File: config.mk
export PLATFORM = asap7
export DESIGN_NAME = bcd_alu_seq
export DESIGN_NICKNAME = d
export VERILOG_FILES = /design/src/rtl/bcd_alu_seq.sv
export SDC_FILE = /design/constraint.sdc
export NUM_CORES = 1
export LEC_CHECK = 0
export ABC_CLOCK_PERIOD_IN_PS = 480
export BUFFER_PORTS_ARGS = -buffer_cell BUFx2_ASAP7_75t_R
export CAP_MARGIN = 30
export CORE_UTILIZATION = 53
export CORNER = TC
export DETAILED_ROUTE_END_ITERATION = 12
export GPL_ROUTABILITY_DRIVEN = 0
export MAX_ROUTING_LAYER = M5
export PLACE_DENSITY = 0.78
export SLEW_MARGIN = 5
export SYNTH_ARGS = -nofsm -noshare
export SYNTH_HDL_FRONTEND = slang
export SYNTH_SLANG_ARGS = --single-unit
File: constraint.sdc
# times in ps, capacitances in fF
create_clock -name clk -period 480 [get_ports clk]
set_input_delay 48 -clock clk [delete_from_list [all_inputs] [get_ports clk]]
set_output_delay 48 -clock clk [all_outputs]
set_load 3 [all_outputs]
File: src/rtl/bcd_alu_seq.sv
// Sequential signed-magnitude BCD adder/subtractor that handles one digit per cycle, least significant digit first.
// Latency from capture to out_valid: DIGITS cycles normally, 2*DIGITS if the result must be ten's-complemented, 1 cycle on an invalid digit.
// Backpressure: in_ready is high only in IDLE. The result is held with out_valid until out_ready is high.
// Ports: clk, rst_n (async, active-low); a/b/a_sign/b_sign/op with in_valid/in_ready;
//        res/res_sign/ovf/err with out_valid/out_ready.
// Optional macro BCD_ALU_SAT_EN: an add-path overflow saturates res to all nines instead of wrapping.
module bcd_alu_seq #(
    parameter int DIGITS = 4
) (
    input  logic                clk,
    input  logic                rst_n,
    input  logic [4*DIGITS-1:0] a,
    input  logic [4*DIGITS-1:0] b,
    input  logic                a_sign,
    input  logic                b_sign,
    input  logic                op,
    input  logic                in_valid,
    output logic                in_ready,
    output logic                out_valid,
    input  logic                out_ready,
    output logic [4*DIGITS-1:0] res,
    output logic                res_sign,
    output logic                ovf,
    output logic                err
);

    localparam int W = 4 * DIGITS;

    typedef enum logic [1:0] {IDLE, RUN, FIX, DONE} state_t;

    state_t         state_q, state_d;
    logic [W-1:0]   a_sh, b_sh, work, work_next, res_q, res_final;
    logic           a_sign_q, sub_q, bad_q, carry_q;
    logic           res_sign_q, ovf_q, err_q;
    logic [3:0]     cnt_q;
    logic           bad_digit, last;
    logic [3:0]     dx, dy, dig;
    logic           dsub, cout;
    logic [4:0]     s5, t5;

    assign in_ready  = (state_q == IDLE);
    assign out_valid = (state_q == DONE);
    assign res       = res_q;
    assign res_sign  = res_sign_q;
    assign ovf       = ovf_q;
    assign err       = err_q;

    always_comb begin
        bad_digit = 1'b0;
        for (int i = 0; i < DIGITS; i++) begin
            if (a[4*i +: 4] > 4'd9 || b[4*i +: 4] > 4'd9) bad_digit = 1'b1;
        end
    end

    // One decimal digit step. FIX reuses the subtract path as 0 - digit - borrow,
    // which ten's-complements the working result one digit at a time.
    always_comb begin
        dx   = a_sh[3:0];
        dy   = b_sh[3:0];
        dsub = sub_q;
        if (state_q == FIX) begin
            dx   = 4'd0;
            dy   = work[3:0];
            dsub = 1'b1;
        end
        if (dsub) begin
            s5   = {1'b0, dx} - {1'b0, dy} - {4'b0, carry_q};
            t5   = s5 + 5'd10;
            cout = s5[4];
            dig  = s5[4] ? t5[3:0] : s5[3:0];
        end else begin
            s5   = {1'b0, dx} + {1'b0, dy} + {4'b0, carry_q};
            t5   = s5 - 5'd10;
            cout = (s5 > 5'd9);
            dig  = cout ? t5[3:0] : s5[3:0];
        end
    end

    // Each new digit enters at the top, so after DIGITS steps the LSD sits in the bottom nibble.
    assign work_next = (work >> 4) | (W'(dig) << (W - 4));
    assign last      = (cnt_q == 4'(DIGITS - 1));

    always_comb begin
        res_final = work_next;
`ifdef BCD_ALU_SAT_EN
        if (!sub_q && cout) res_final = {DIGITS{4'h9}};
`endif
    end

    always_comb begin
        state_d = state_q;
        case (state_q)
            IDLE: if (in_valid) state_d = RUN;
            RUN: begin
                if (bad_q)                    state_d = DONE;
                else if (last && sub_q && cout) state_d = FIX;
                else if (last)                state_d = DONE;
            end
            FIX:  if (last) state_d = DONE;
            DONE: if (out_ready) state_d = IDLE;
            default: state_d = IDLE;
        endcase
    end

    always_ff @(posedge clk or negedge rst_n) begin
        if (!rst_n) state_q <= IDLE;
        else        state_q <= state_d;
    end

    always_ff @(posedge clk or negedge rst_n) begin
        if (!rst_n) begin
            a_sh <= '0; b_sh <= '0; work <= '0; res_q <= '0;
            a_sign_q <= 1'b0; sub_q <= 1'b0; bad_q <= 1'b0; carry_q <= 1'b0;
            res_sign_q <= 1'b0; ovf_q <= 1'b0; err_q <= 1'b0; cnt_q <= '0;
        end else begin
            case (state_q)
                IDLE: if (in_valid) begin
                    a_sh     <= a;
                    b_sh     <= b;
                    a_sign_q <= a_sign;
                    sub_q    <= ~op ^ a_sign ^ b_sign;
                    bad_q    <= bad_digit;
                    carry_q  <= 1'b0;
                    cnt_q    <= '0;
                    work     <= '0;
                end
                RUN: begin
                    if (bad_q) begin
                        res_q <= '0; res_sign_q <= 1'b0; ovf_q <= 1'b0; err_q <= 1'b1;
                    end else begin
                        a_sh    <= a_sh >> 4;
                        b_sh    <= b_sh >> 4;
                        work    <= work_next;
                        carry_q <= cout;
                        cnt_q   <= cnt_q + 4'd1;
                        if (last) begin
                            if (sub_q && cout) begin
                                // |a| < |b|: restart the digit walk for the complement pass.
                                cnt_q   <= '0;
                                carry_q <= 1'b0;
                            end else begin
                                res_q      <= res_final;
                                res_sign_q <= (res_final != '0) ? a_sign_q : 1'b0;
                                ovf_q      <= ~sub_q & cout;
                                err_q      <= 1'b0;
                            end
                        end
                    end
                end
                FIX: begin
                    work    <= work_next;
                    carry_q <= cout;
                    cnt_q   <= cnt_q + 4'd1;
                    if (last) begin
                        // A complemented result is never zero, so the sign flip is always legal.
                        res_q      <= work_next;
                        res_sign_q <= ~a_sign_q;
                        ovf_q      <= 1'b0;
                        err_q      <= 1'b0;
                    end
                end
                default: ;
            endcase
        end
    end

endmodule

Word level (Yosys, flattened, before mapping)
Index checks and enable logic that the tools add are counted.

operators by class
  $add $sub $neg = 7
  $lt $le $gt $ge = 9
  equality and inequality tests = 10
  mux-type cells = 56
  bitwise logic cells = 7
  reduce and logical (&&, ||, !) cells = 17

operators with widths
  kind                                                                   count
  16-bit 2-to-1 mux                                                      10
  16-bit one-hot mux with 2 select lines                                 3
  16-bit one-hot mux with 3 select lines                                 1
  4-bit 2-to-1 mux                                                       9
  4-bit > comparator (second input constant)                             8
  1-bit 2-to-1 mux                                                       22
  12-bit by 16-bit bitwise OR with 16-bit output                         1
  16-bit nonzero test                                                    1
  4-bit one-hot mux with 3 select lines                                  1
  2-bit 2-to-1 mux                                                       5
  2-bit one-hot mux with 4 select lines                                  1
  2-bit inequality test (second input constant)                          3
  3-bit inequality test (second input constant)                          2
  1-bit one-hot mux with 2 select lines                                  3
  3-bit AND reduction                                                    2
  4-bit by 4-bit adder with 5-bit output                                 1
  5-bit by 1-bit adder with 5-bit output                                 1
  5-bit by 4-bit > comparator with 1-bit output (second input constant)  1
  4-bit by 4-bit subtractor with 5-bit output                            1
  5-bit by 1-bit subtractor with 5-bit output                            1
  4-bit by 1-bit adder with 4-bit output (second input constant)         1
  4-bit adder (second input constant)                                    1
  2-bit == test (second input constant)                                  2
  4-bit by 2-bit == test with 1-bit output (second input constant)       1
  other kinds (14)                                                       24

word-level totals
  register bits = 77
  bits of input ports = 39
  output and inout port bits = 21
  logic and storage cells = 119

Depth between registers and ports, before layout
Gate-level depths: netlist of run 1.

  word-level depth = 14
  gate-level depth with buffers = 16
  depth with buffers taken out = 13

Worst setup path before layout of run 1
No wires, ideal clock.

  path kind = register to register
  from = reg state_q[0]
  to = reg res_q[11], in the netlist res[11]
  arrival = 512.6 ps
  data required time = 453.1 ps
  path slack = -59.5 ps
  cell stages (with the launch flop) = 16
  path buffers = 3
  period minus slack after synthesis = 539.5 ps
  path through = DFFASRHQNx1 BUFx2 BUFx2 AND3x1 AOI21x1 FAx1 INVx1 FAx1 AND4x1 AO21x1 OA21x2 OR3x1 NAND2x1 BUFx2 OR3x1 OAI21x1

on the way
  cells in the longest elaborated chain, start to end = 9
  elaborated cells on any way between the ends = 18
  classes of those cells = add/sub: 4; order compare: 1; eq/ne: 5; mux: 5; reduce/logical: 3

ends and longest elaborated chain
  what                                           RTL line  source
  from (decl)                                    31        state_t state_q, state_d;
  from (signal assigned)                         107       else state_q <= state_d;
  2-bit == test                                  61, 116
  4-bit 2-to-1 mux                               61        if (state_q == FIX) begin
  4-bit by 4-bit adder with 5-bit output         72        s5 = {1'b0, dx} + {1'b0, dy} + {4'b0, carry_q};
  5-bit by 1-bit adder with 5-bit output         72
  5-bit by 4-bit > comparator with 1-bit output  74        cout = (s5 > 5'd9);
  1-bit 2-to-1 mux                               66        if (dsub) begin
  1-bit logical AND                              137       if (sub_q && cout) begin
  3-bit inequality test (no source line)         -
  4-bit AND reduction (no source line)           -
  to (signal assigned)                           142       res_q <= res_final;
  to (signal assigned)                           156       res_q <= work_next;
  to (decl)                                      32        logic [W-1:0] a_sh, b_sh, work, work_next, res_q, res_final;

Parallel ways exist; a longest one is shown, timed or not.
A chain may end at the register's enable or synchronous reset.

Worst setup path after layout of run 1
  from = reg state_q[0]
  to = reg res_sign_q, in the netlist res_sign

on the way
  cells in the longest elaborated chain, start to end = 14
  elaborated cells on any way between the ends = 29
  classes of those cells = add/sub: 6; order compare: 1; eq/ne: 5; mux: 12; bitwise: 1; reduce/logical: 4

ends and longest elaborated chain
  what                                                                                                   RTL line  source
  2-bit == test                                                                                          61, 116
  4-bit 2-to-1 mux                                                                                       61
  4-bit by 4-bit adder with 5-bit output or 4-bit by 4-bit subtractor with 5-bit output (tied branches)  72, 67
  5-bit by 1-bit adder with 5-bit output or 5-bit by 1-bit subtractor with 5-bit output (tied branches)  72, 67
  4-bit subtractor, or another cell as far along                                                         73        t5 = s5 - 5'd10;
  4-bit 2-to-1 mux (on tied branches)                                                                    75, 70
  4-bit 2-to-1 mux                                                                                       66
  12-bit by 16-bit bitwise OR with 16-bit output                                                         80        assign work_next = (work >> 4) | (W'(dig) << (W - 4));
  16-bit nonzero test                                                                                    143       res_sign_q <= (res_final != '0) ? a_sign_q : 1'b0;
  1-bit 2-to-1 mux                                                                                       143
  1-bit 2-to-1 mux                                                                                       137
  1-bit 2-to-1 mux                                                                                       136       if (last) begin
  1-bit 2-to-1 mux                                                                                       128       if (bad_q) begin
  1-bit one-hot mux with 2 select lines                                                                  116       case (state_q)
  to (signal assigned)                                                                                   143
  to (signal assigned)                                                                                   157       res_sign_q <= ~a_sign_q;
  to (decl)                                                                                              34        logic res_sign_q, ovf_q, err_q;

Parallel ways exist; a longest one is shown, timed or not. The select of a mux whose other input is x is not followed.

==> results.json, run 1 <==
{
  "outcome": "finished clean",
  "ys.flop_type": "DFFASRHQNx1",
  "grt_pass1_vias": 4509,
  "path_clk_slew_ps": 29,
  "cts_buffer_depth": 2,
  "cts-root-buf": "BUFx4",
  "critPathRequiredTime_ps": 544,
  "max_slew_margin_pct": 43.6,
  "routed_wl_um": 1280,
  "start_util_pct": 53.8,
  "area.sequential_sq_um": 29.2,
  "drt-wirelength-per-cell_um": 1.87,
  "ir_drop_v": 0.00960,
  "rows": 41,
  "yosys.cell_types.count": 37,
  "ant_nets": 0,
  "die_h_um": 13.2,
  "clock_latency_ps": 66,
  "drt_iter0_drc": 171,
  "clock.fmax_ghz": 2.14,
  "fill_cells": 612,
  "synth_sequential_area_ratio_pct": 43.9,
  "worstSetupPathType": "flip-flop to flip-flop",
  "cts_max_level": 3,
  "grt_util_all_layers_pct": 12.0,
  "drc": 0,
  "holdWs_ps": 5.20,
  "crit_fanout": 15,
  "grt_start_max_net_pins": 60,
  "fin_crit_sh_pct": 97.5,
  "final_util_pct": 64.1,
  "final_hold_viol_count": 0,
  "cts_tree": "done",
  "cp_data_arrival_time_ps": 532,
  "synth.avg_cell_area_sq_um": 0.148,
  "rsz0062_at_grt": "false",
  "multi_input_area_sq_um": 33.2,
  "yosys-top-cells-area": "DFFASRHQNx1, AOI21x1, OA211x2",
  "io_pins": 60,
  "clock_skew_ps": 4.52,
  "dr.pass1.iters": 4,
  "area_delta_synth_final_pct": 19.2,
  "maxCapViolations": 0,
  "powerDensity_nw_per_um2": 17700,
  "post_cts_resize_count": 0,
  "overflow": 0,
  "cts_buffers": 9,
  "vias_per_cell": 6.88,
  "synth_common_cells": "DFFASRHQNx1, INVx1, NAND2x1, AOI21x1, OA211x2",
  "ys_warn_count": 1,
  "synth_top_area_share_pct": 43.9,
  "period_needed_ps": 468,
  "critPathLaunchType": "flip-flop",
  "port_buffers": 59,
  "layout-drive-gt1-share_pct": 31.6,
  "setup_tns_ps": 0,
  "min_path_type": "input pin to async pin",
  "r2r_slack_ps": 12,
  "clock_sinks": 77,
  "setup_viol": 0,
  "core-area_sq_um": 124,
  "final_nets": 641,
  "cp-end-kind": "flip-flop",
  "async_reset_ff_share_pct": 100,
  "dp_hpwl_um": 959,
  "die-area_sq_um": 174,
  "worstMarginPinSlew_ps": 180,
  "grt_pass1_wl_um": 2120,
  "synth.cell_area_sq_um": 66.5,
  "synth_cells": 451,
  "slew_violations": 0,
  "num_antenna_cells": 0,
  "num_vias": 4718,
  "synth-seq-cells": 77,
  "synth_top_cell_by_area": "DFFASRHQNx1",
  "die_x_um": 13.2,
  "synth_most_common_cell": "DFFASRHQNx1",
  "p_leak_nw": 51.8
}
## worst max-delay path, cell delays in order (launching register included)
cell and delay [ps]:
DFFASRHQNx1 83, BUFx3 43, AND3x1 37, AOI21x1 17
FAx1 50, BUFx3 34, XOR2x2 27, AND3x1 15
OR3x1 33, AO32x1 38, OA21x2 26, OR4x1 35
AO21x2 24
## cells by family after synthesis
family                     Yosys count  synth area share (%)
DFF                                 77                  43.9
xor gates and xnor gates            12                  2.91
and+or+nand+nor                    117                  16.2
buffers and inverters               73                  6.27
adders and majority gates            5                  1.31
other                                1                0.0657
AOI/OAI and AO/OA                  166                  29.4
## worst paths after layout
| path | to | from | cells after the start |
|---|---|---|---|
| worst max-delay path | res_sign$_DFFE_PN0P_ | state_q[0]$_DFFE_PN0P_ | 12 |
| worst min-delay path | a_sh[6]$_DFFE_PN0P_ | rst_n | 2 |
| worst max register to register | res_sign$_DFFE_PN0P_ | state_q[0]$_DFFE_PN0P_ | 12 |
| worst min register to register | res[9]$_DFFE_PN0P_ | res[9]$_DFFE_PN0P_ | 1 |
| max in group asynchronous | b_sh[13]$_DFFE_PN0P_ | rst_n | 3 |
| min in group clk | state_q[1]$_DFFE_PN0P_ | out_ready | 3 |
## metrics by stage
step | setup slack, ps | instance area, sq um | cells | power [mW]
floorplan | -25.6 | 70.2 | 527 | 1.15
global placement | 13.9 | 76.1 | 658 | 1.26
detailed placement | 5.05 | 76.1 | 658 | 1.27
CTS | 1.15 | 78.7 | 679 | 1.39
global route | 1.82 | 79.3 | 686 | 1.45
finish | 12.0 | 79.3 | 686 | 1.40
## state kept, by name, indices dropped and copies added, names as in the netlist
signal and cells:
sub_q 1, work 16, carry_q 1, cnt_q 4, b_sh 16, err 1, a_sh 16, state_q 2
ovf 1, a_sign_q 1, res_sign 1, res 16, bad_q 1
## power breakdown
group / switching (mW) / internal, mW
clock network: 0.0819 / 0.0443
logic: 0.487 / 0.406
registers: 0.0862 / 0.296
total: 0.655 / 0.746
## layout by cell type (no fill, tap or decap), types with 2 or more instances in the layout
cell	instances
OA21x2	19
OA211x2	31
AND4x1	11
XOR2x2	6
TIEHIx1	77
INVx4	3
BUFx2	68
AO221x1	3
XNOR2x2	5
OR2x2	6
AND3x1	12
OAI21x1	18
OR3x1	21
OAI22x1	19
AOI211x1	5
AO32x1	11
AO21x2	2
NOR3x1	2
NOR2x1	10
AO21x1	22
AO22x1	2
BUFx4	9
DFFASRHQNx1	77
FAx1	3
AOI21x1	32
OR4x1	5
AND2x2	13
BUFx3	16
INVx1	46
NAND2x1	34
MAJx2	2
BUFx6f	3
## timing repair
item                                   CTS  global route
setup endpoints to repair                0            15
endpoints found under the hold margin   22             4
hold buffers                             5             4
setup buffers                            0             3
## metal layers
| metal | vias up | global-route usage (%) | wire length (um) |
|---|---|---|---|
| M1 | 1818 | - | - |
| M2 | 2648 | 20.8 | 471 |
| M3 | 230 | 19.3 | 689 |
| M4 | 22 | 2.46 | 101 |
| M5 | 0 | 2.20 | 20 |
| M6 | 0 | - | 0 |
| M7 | - | - | 0 |
## area by class of cell
cell class	count	share of cell area [%]
clock buffer	9	1.16
timing repair buffer	87	8.57
clock inverter	7	1.75
multi-input combinational	300	41.8
inverter	47	2.65
tie	77	4.25
tap	82	3.02
sequential	77	36.8
(Power assumes the default switching activity.)
==> run 2, diff against run 1 <==
- ABC_AREA: default -> 1
- GPL_TIMING_DRIVEN: default -> 0
==> results.json, run 2 <==
{
  "rsz0062_at_grt": "false",
  "die-area_sq_um": 176,
  "num_antenna_cells": 0,
  "dr.pass1.iters": 4,
  "final_hold_viol_count": 0,
  "wl_m2_um": 497,
  "worstSetupPathType": "flip-flop to flip-flop",
  "r2r_cells": 17,
  "cts_max_level": 3,
  "die_x_um": 13.3,
  "dp_hpwl_um": 1030,
  "worstMarginPinSlew_ps": 92.8,
  "critPathLaunchType": "flip-flop",
  "critPathRequiredTime_ps": 527,
  "fin_crit_sh_pct": 95.3,
  "sw_frac_of_total_pct": 48.1,
  "drt-wirelength-per-cell_um": 1.81,
  "cts_buffer_depth": 2,
  "routed_wl_um": 1310,
  "synth_cells": 477,
  "path_clk_slew_ps": 25,
  "p_int_uw": 705,
  "clock_sinks": 77,
  "slowest_stage": "DFFASRHQNx1",
  "start_util_pct": 54.3,
  "final_nets": 682,
  "io_pins": 60,
  "ys_warn_count": 1,
  "r2r_slack_ps": 23,
  "synth.cell_area_sq_um": 67.2,
  "highest_layer": "M5",
  "yosys-top-cells-area": "DFFASRHQNx1, NOR2x1, AOI211x1",
  "core-area_sq_um": 124,
  "ir_drop_v": 0.0119,
  "p_sw_uw": 652,
  "min_path_type": "input pin to async pin",
  "reg2reg_from": "state_q[0]$_DFFE_PN0P_",
  "slew_violations": 0,
  "synth_sequential_area_ratio_pct": 43.5,
  "setup_viol": 0,
  "cp_data_arrival_time_ps": 504,
  "yosys.cell_types.count": 37,
  "grt_pass1_wl_um": 2180,
  "maxCapViolations": 0,
  "outcome": "finished clean",
  "area_delta_synth_final_pct": 20.8,
  "drc": 0,
  "synth_top_area_share_pct": 43.5,
  "synth-seq-cells": 77,
  "vias_per_cell": 6.69,
  "seqPwrFrac_pct": 24.9,
  "final_common_cell": "INVx1",
  "final_util_pct": 65.6,
  "wl_m3_um": 660,
  "port_buffers": 59,
  "ant_nets": 0,
  "final_cell_mix": "INVx1, DFFASRHQNx1, TIEHIx1",
  "comb_power_share_pct": 65.5,
  "cp-end-kind": "flip-flop",
  "grt_pass1_vias": 4644,
  "max_slew_margin_pct": 71.0,
  "crit_fanout": 10,
  "rows": 41,
  "async_reset_ff_share_pct": 100,
  "cts_buffers": 9,
  "p_clk_share_pct": 9.6,
  "layout-drive-gt1-share_pct": 24.2,
  "grt_util_all_layers_pct": 12.3,
  "powerDensity_nw_per_um2": 16700,
  "wl_m4_um": 117,
  "finalPower_mw": 1.36,
  "p_leak_nw": 50.7,
  "cts_tree": "done",
  "drt_iter0_drc": 93,
  "ys.flop_type": "DFFASRHQNx1",
  "period_needed_ps": 457,
  "overflow": 0,
  "clock_skew_ps": 3.83,
  "grt_start_max_net_pins": 32,
  "critical_path.max_stage_delay_ps": 64,
  "cp_cell_sequence": "BUFx6f > INVx5 > NOR2x2 > BUFx6f > NOR2x2 > INVx1 > FAx1 > INVx1 > FAx1 > OAI21x1 > AOI21x1 > NOR2x2 > AND3x2 > NOR2x2 > AND2x4 > BUFx6f > AO22x2",
  "die_h_um": 13.3,
  "synth.avg_cell_area_sq_um": 0.141,
  "clock.fmax_ghz": 2.19,
  "clock_latency_ps": 64,
  "cp_common_cell": "NOR2x2",
  "num_vias": 4861,
  "synth_most_common_cell": "INVx1",
  "synth_common_cells": "INVx1, DFFASRHQNx1, NOR2x1, AO21x1, OAI21x1",
  "cts-root-buf": "BUFx4",
  "synth_top_cell_by_area": "DFFASRHQNx1",
  "r2r_end": "res[12]$_DFFE_PN0P_"
}
## run 2: how the worst max path moves through the flow
stage                                 from                   end  cells past startpoint  slack (ps)
floorplan           state_q[1]$_DFFE_PN0P_   res[12]$_DFFE_PN0P_                     15          13
global placement    state_q[1]$_DFFE_PN0P_   res[12]$_DFFE_PN0P_                     15         -28
detailed placement  state_q[1]$_DFFE_PN0P_   res[12]$_DFFE_PN0P_                     15         -32
CTS                 state_q[1]$_DFFE_PN0P_  res_sign$_DFFE_PN0P_                     15        0.05
global route        state_q[0]$_DFFE_PN0P_  res_sign$_DFFE_PN0P_                     20         0.1
finish              state_q[0]$_DFFE_PN0P_   res[12]$_DFFE_PN0P_                     17          23
## run 2: final cells by class
class / count / area, sq um
fill: 643 / 42.6
multi-input combinational: 280 / 31.9
sequential: 77 / 29.2
timing repair buffer: 76 / 6.31
inverter: 100 / 4.52
tie: 77 / 3.37
tap: 82 / 2.39
buffer: 19 / 1.65
clock buffer: 12 / 1.47
clock inverter: 4 / 0.350
## run 2: cell families after synthesis
| family | share of synthesized area [%] |
|---|---|
| buffers and inverters | 9.12 |
| AOI/OAI and AO/OA | 28.8 |
| xor gates and xnor gates | 1.43 |
| DFF | 43.5 |
| other | 0.0651 |
| and+or+nand+nor | 16.2 |
| adders and majority gates | 0.912 |
## run 2: critical path: cells and delay by family, from the launching register on
kind | cells | cell delay (ps)
AOI/OAI and AO/OA | 3 | 73
DFF | 1 | 64
buffers and inverters | 6 | 121
adders and majority gates | 2 | 56
and+or+nand+nor | 6 | 117
## run 2: repair_timing
item / in CTS / in global routing
resized for setup: 0 / 3
pin swaps: 3 / 5
setup endpoints to repair: 22 / 16
setup buffers: 5 / 9
hold buffers: 1 / 0
endpoints found under the hold margin: 21 / 0
## run 2: power groups by stage
| stage | sequential [mW] | clock, mW | combinational [mW] |
|---|---|---|---|
| after detailed placement | 0.344 | 0 | 0.834 |
| after CTS | 0.338 | 0.130 | 0.865 |
| after global placement | 0.343 | 0 | 0.819 |
| after global routing | 0.343 | 0.137 | 0.935 |
| final | 0.338 | 0.130 | 0.889 |
| after floorplan | 0.337 | 0 | 0.721 |
## run 2: through the flow
stage | area, sq um | cells | setup TNS, ps | hold slack, ps | setup slack (ps)
4_1_cts | 80.2 | 718 | 0 | 3.04 | 0.0476
3_3_place_gp | 77.2 | 694 | -359 | 56.9 | -27.5
2_1_floorplan | 70.5 | 553 | 0 | 26.8 | 12.8
3_5_place_dp | 77.8 | 696 | -458 | 56.5 | -31.7
5_1_grt | 81.1 | 727 | 0 | 1.02 | 0.121
6_report | 81.1 | 727 | 0 | 3.57 | 22.6
## run 2: per-layer routing
| metal | vias up | GRT usage, % |
|---|---|---|
| M7 | - | - |
| M6 | 0 | - |
| M5 | 0 | 2.63 |
| M4 | 60 | 2.00 |
| M3 | 315 | 19.1 |
| M2 | 2664 | 22.5 |
| M1 | 1822 | - |
==> run 3, diff against run 2 <==
==> constraint.sdc (replaced) <==
# times in ps, capacitances in fF
create_clock -name clk -period 480 [get_ports clk]
set_input_delay 24 -clock clk [delete_from_list [all_inputs] [get_ports clk]]
set_output_delay 24 -clock clk [all_outputs]
set_load 3 [all_outputs]
==> results.json, run 3 (same netlist as run 2, synthesis figures left out) <==
{
  "maxCapViolations": 0,
  "cts_max_level": 3,
  "rows": 41,
  "dr.pass1.iters": 4,
  "num_vias": 5049,
  "cts-root-buf": "BUFx4",
  "crit_fanout": 10,
  "cp-end-kind": "flip-flop",
  "drt-wirelength-per-cell_um": 1.76,
  "grt_util_m3_pct": 20.4,
  "critPathRequiredTime_ps": 526,
  "start_util_pct": 54.3,
  "num_antenna_cells": 0,
  "worstMarginPinSlew_ps": 98.7,
  "fin_crit_sh_pct": 95.4,
  "outcome": "finished clean",
  "drt_iter0_drc": 94,
  "placed_cells_incl_taps": 696,
  "stdcell_area_sq_um": 84.8,
  "grtUsagem2_pct": 23.2,
  "powerDensity_nw_per_um2": 16200,
  "layout-drive-gt1-share_pct": 29.6,
  "core-area_sq_um": 124,
  "clock_sinks": 77,
  "die_h_um": 13.3,
  "ant_nets": 0,
  "grt_util_all_layers_pct": 13.0,
  "cts_buffer_depth": 2,
  "min_path_type": "input pin to flip-flop",
  "setup_tns_ps": 0,
  "area_delta_synth_final_pct": 26.2,
  "cp_data_arrival_time_ps": 504,
  "critPathLaunchType": "flip-flop",
  "grt_start_max_net_pins": 32,
  "dpl_cell_area_sq_um": 77.8,
  "overflow": 0,
  "die-area_sq_um": 176,
  "routed_wl_um": 1370,
  "final_nets": 732,
  "final_util_pct": 68.5,
  "port_buffers": 59,
  "clock_skew_ps": 4.08,
  "cts_buffers": 9,
  "period_needed_ps": 458,
  "worstSetupPathType": "flip-flop to flip-flop",
  "io_pins": 60,
  "fill_cells": 616,
  "dp_slack_ps": -31.7,
  "grt_busiest_layer": "M2",
  "final_common_cell": "BUFx2",
  "final_cell_mix": "BUFx2, INVx1, DFFASRHQNx1, TIEHIx1, NOR2x1",
  "die_x_um": 13.3,
  "setup_ws_ps": 22.2,
  "p_leak_nw": 54.2,
  "final_hold_viol_count": 0,
  "setup_viol": 0,
  "rsz0062_at_grt": "false",
  "clock_latency_ps": 64,
  "grt_util_m4_pct": 2.41,
  "instances_no_fill": 777,
  "dp_hpwl_um": 1030,
  "ir_drop_v": 0.0120,
  "clock.fmax_ghz": 2.18,
  "drc": 0,
  "grt_pass1_wl_um": 2300,
  "finalPower_mw": 1.37,
  "max_slew_margin_pct": 69.2,
  "holdWs_ps": 1.54,
  "vias_per_cell": 6.50,
  "slew_violations": 0,
  "grt_pass1_vias": 4907,
  "path_clk_slew_ps": 25,
  "cts_tree": "done"
}
run 3: cell types whose count changed in the layout (fill, tap and decap cells not counted), sizes merged:
| cell | delta |
|---|---|
| BUF | +50 |
run 3: repair_timing:
action | CTS | global route
pin swaps | 3 | 5
hold buffers | 50 | 1
setup buffers | 5 | 9
endpoints found under the hold margin | 55 | 1
setup endpoints to repair | 22 | 16
gates resized for setup | 0 | 3
run 3: final timing paths:
| kind | startpoint | depth (start not counted) | slack, ps | end |
|---|---|---|---|---|
| hold / removal | b[3] | 4 | 2 | b_sh[3]$_DFFE_PN0P_ |
| setup reg to reg | state_q[0]$_DFFE_PN0P_ | 17 | 22 | res[12]$_DFFE_PN0P_ |
| hold reg to reg | ovf$_DFFE_PN0P_ | 1 | 55 | ovf$_DFFE_PN0P_ |
| setup / recovery | state_q[0]$_DFFE_PN0P_ | 17 | 22 | res[12]$_DFFE_PN0P_ |
| max in group asynchronous | rst_n | 4 | 424 | b_sh[3]$_DFFE_PN0P_ |
| min in group asynchronous | rst_n | 4 | 2 | a_sh[13]$_DFFE_PN0P_ |
run 3: final cells by class:
class                   instances  area [sq um]  area share (%)
inverters                     100          4.52            5.33
repair buffers                126          9.96            11.7
well taps                      82          2.39            2.82
plain buffers                  19          1.65            1.94
clock buffers                  12          1.47            1.74
tie cells                      77          3.37            3.97
flip-flops and latches         77          29.2            34.4
clock inverters                 4         0.350           0.413
multi-input cells             280          31.9            37.6
run 3: per-layer routing:
metal	vias up	routed length, um
M7	-	0
M6	0	0
M5	0	38
M4	58	143
M3	351	695
M2	2718	491
M1	1922	-
run 3: worst max-delay path, cell delays in order (launching register included):
cell and delay, ps:
DFFASRHQNx1 64, BUFx6f 27, INVx5 13, NOR2x2 14, BUFx6f 26, NOR2x2 16, INVx1 14, FAx1 22
INVx1 18, FAx1 34, OAI21x1 21, AOI21x1 29, NOR2x2 17, AND3x2 22, NOR2x2 19, AND2x4 29
BUFx6f 23, AO22x2 23
run 3: power breakdown:
part           switching [mW]  internal [mW]  total, mW
Sequential             0.0508          0.287      0.338
Combinational           0.536          0.370      0.906
Clock                  0.0690         0.0604      0.129
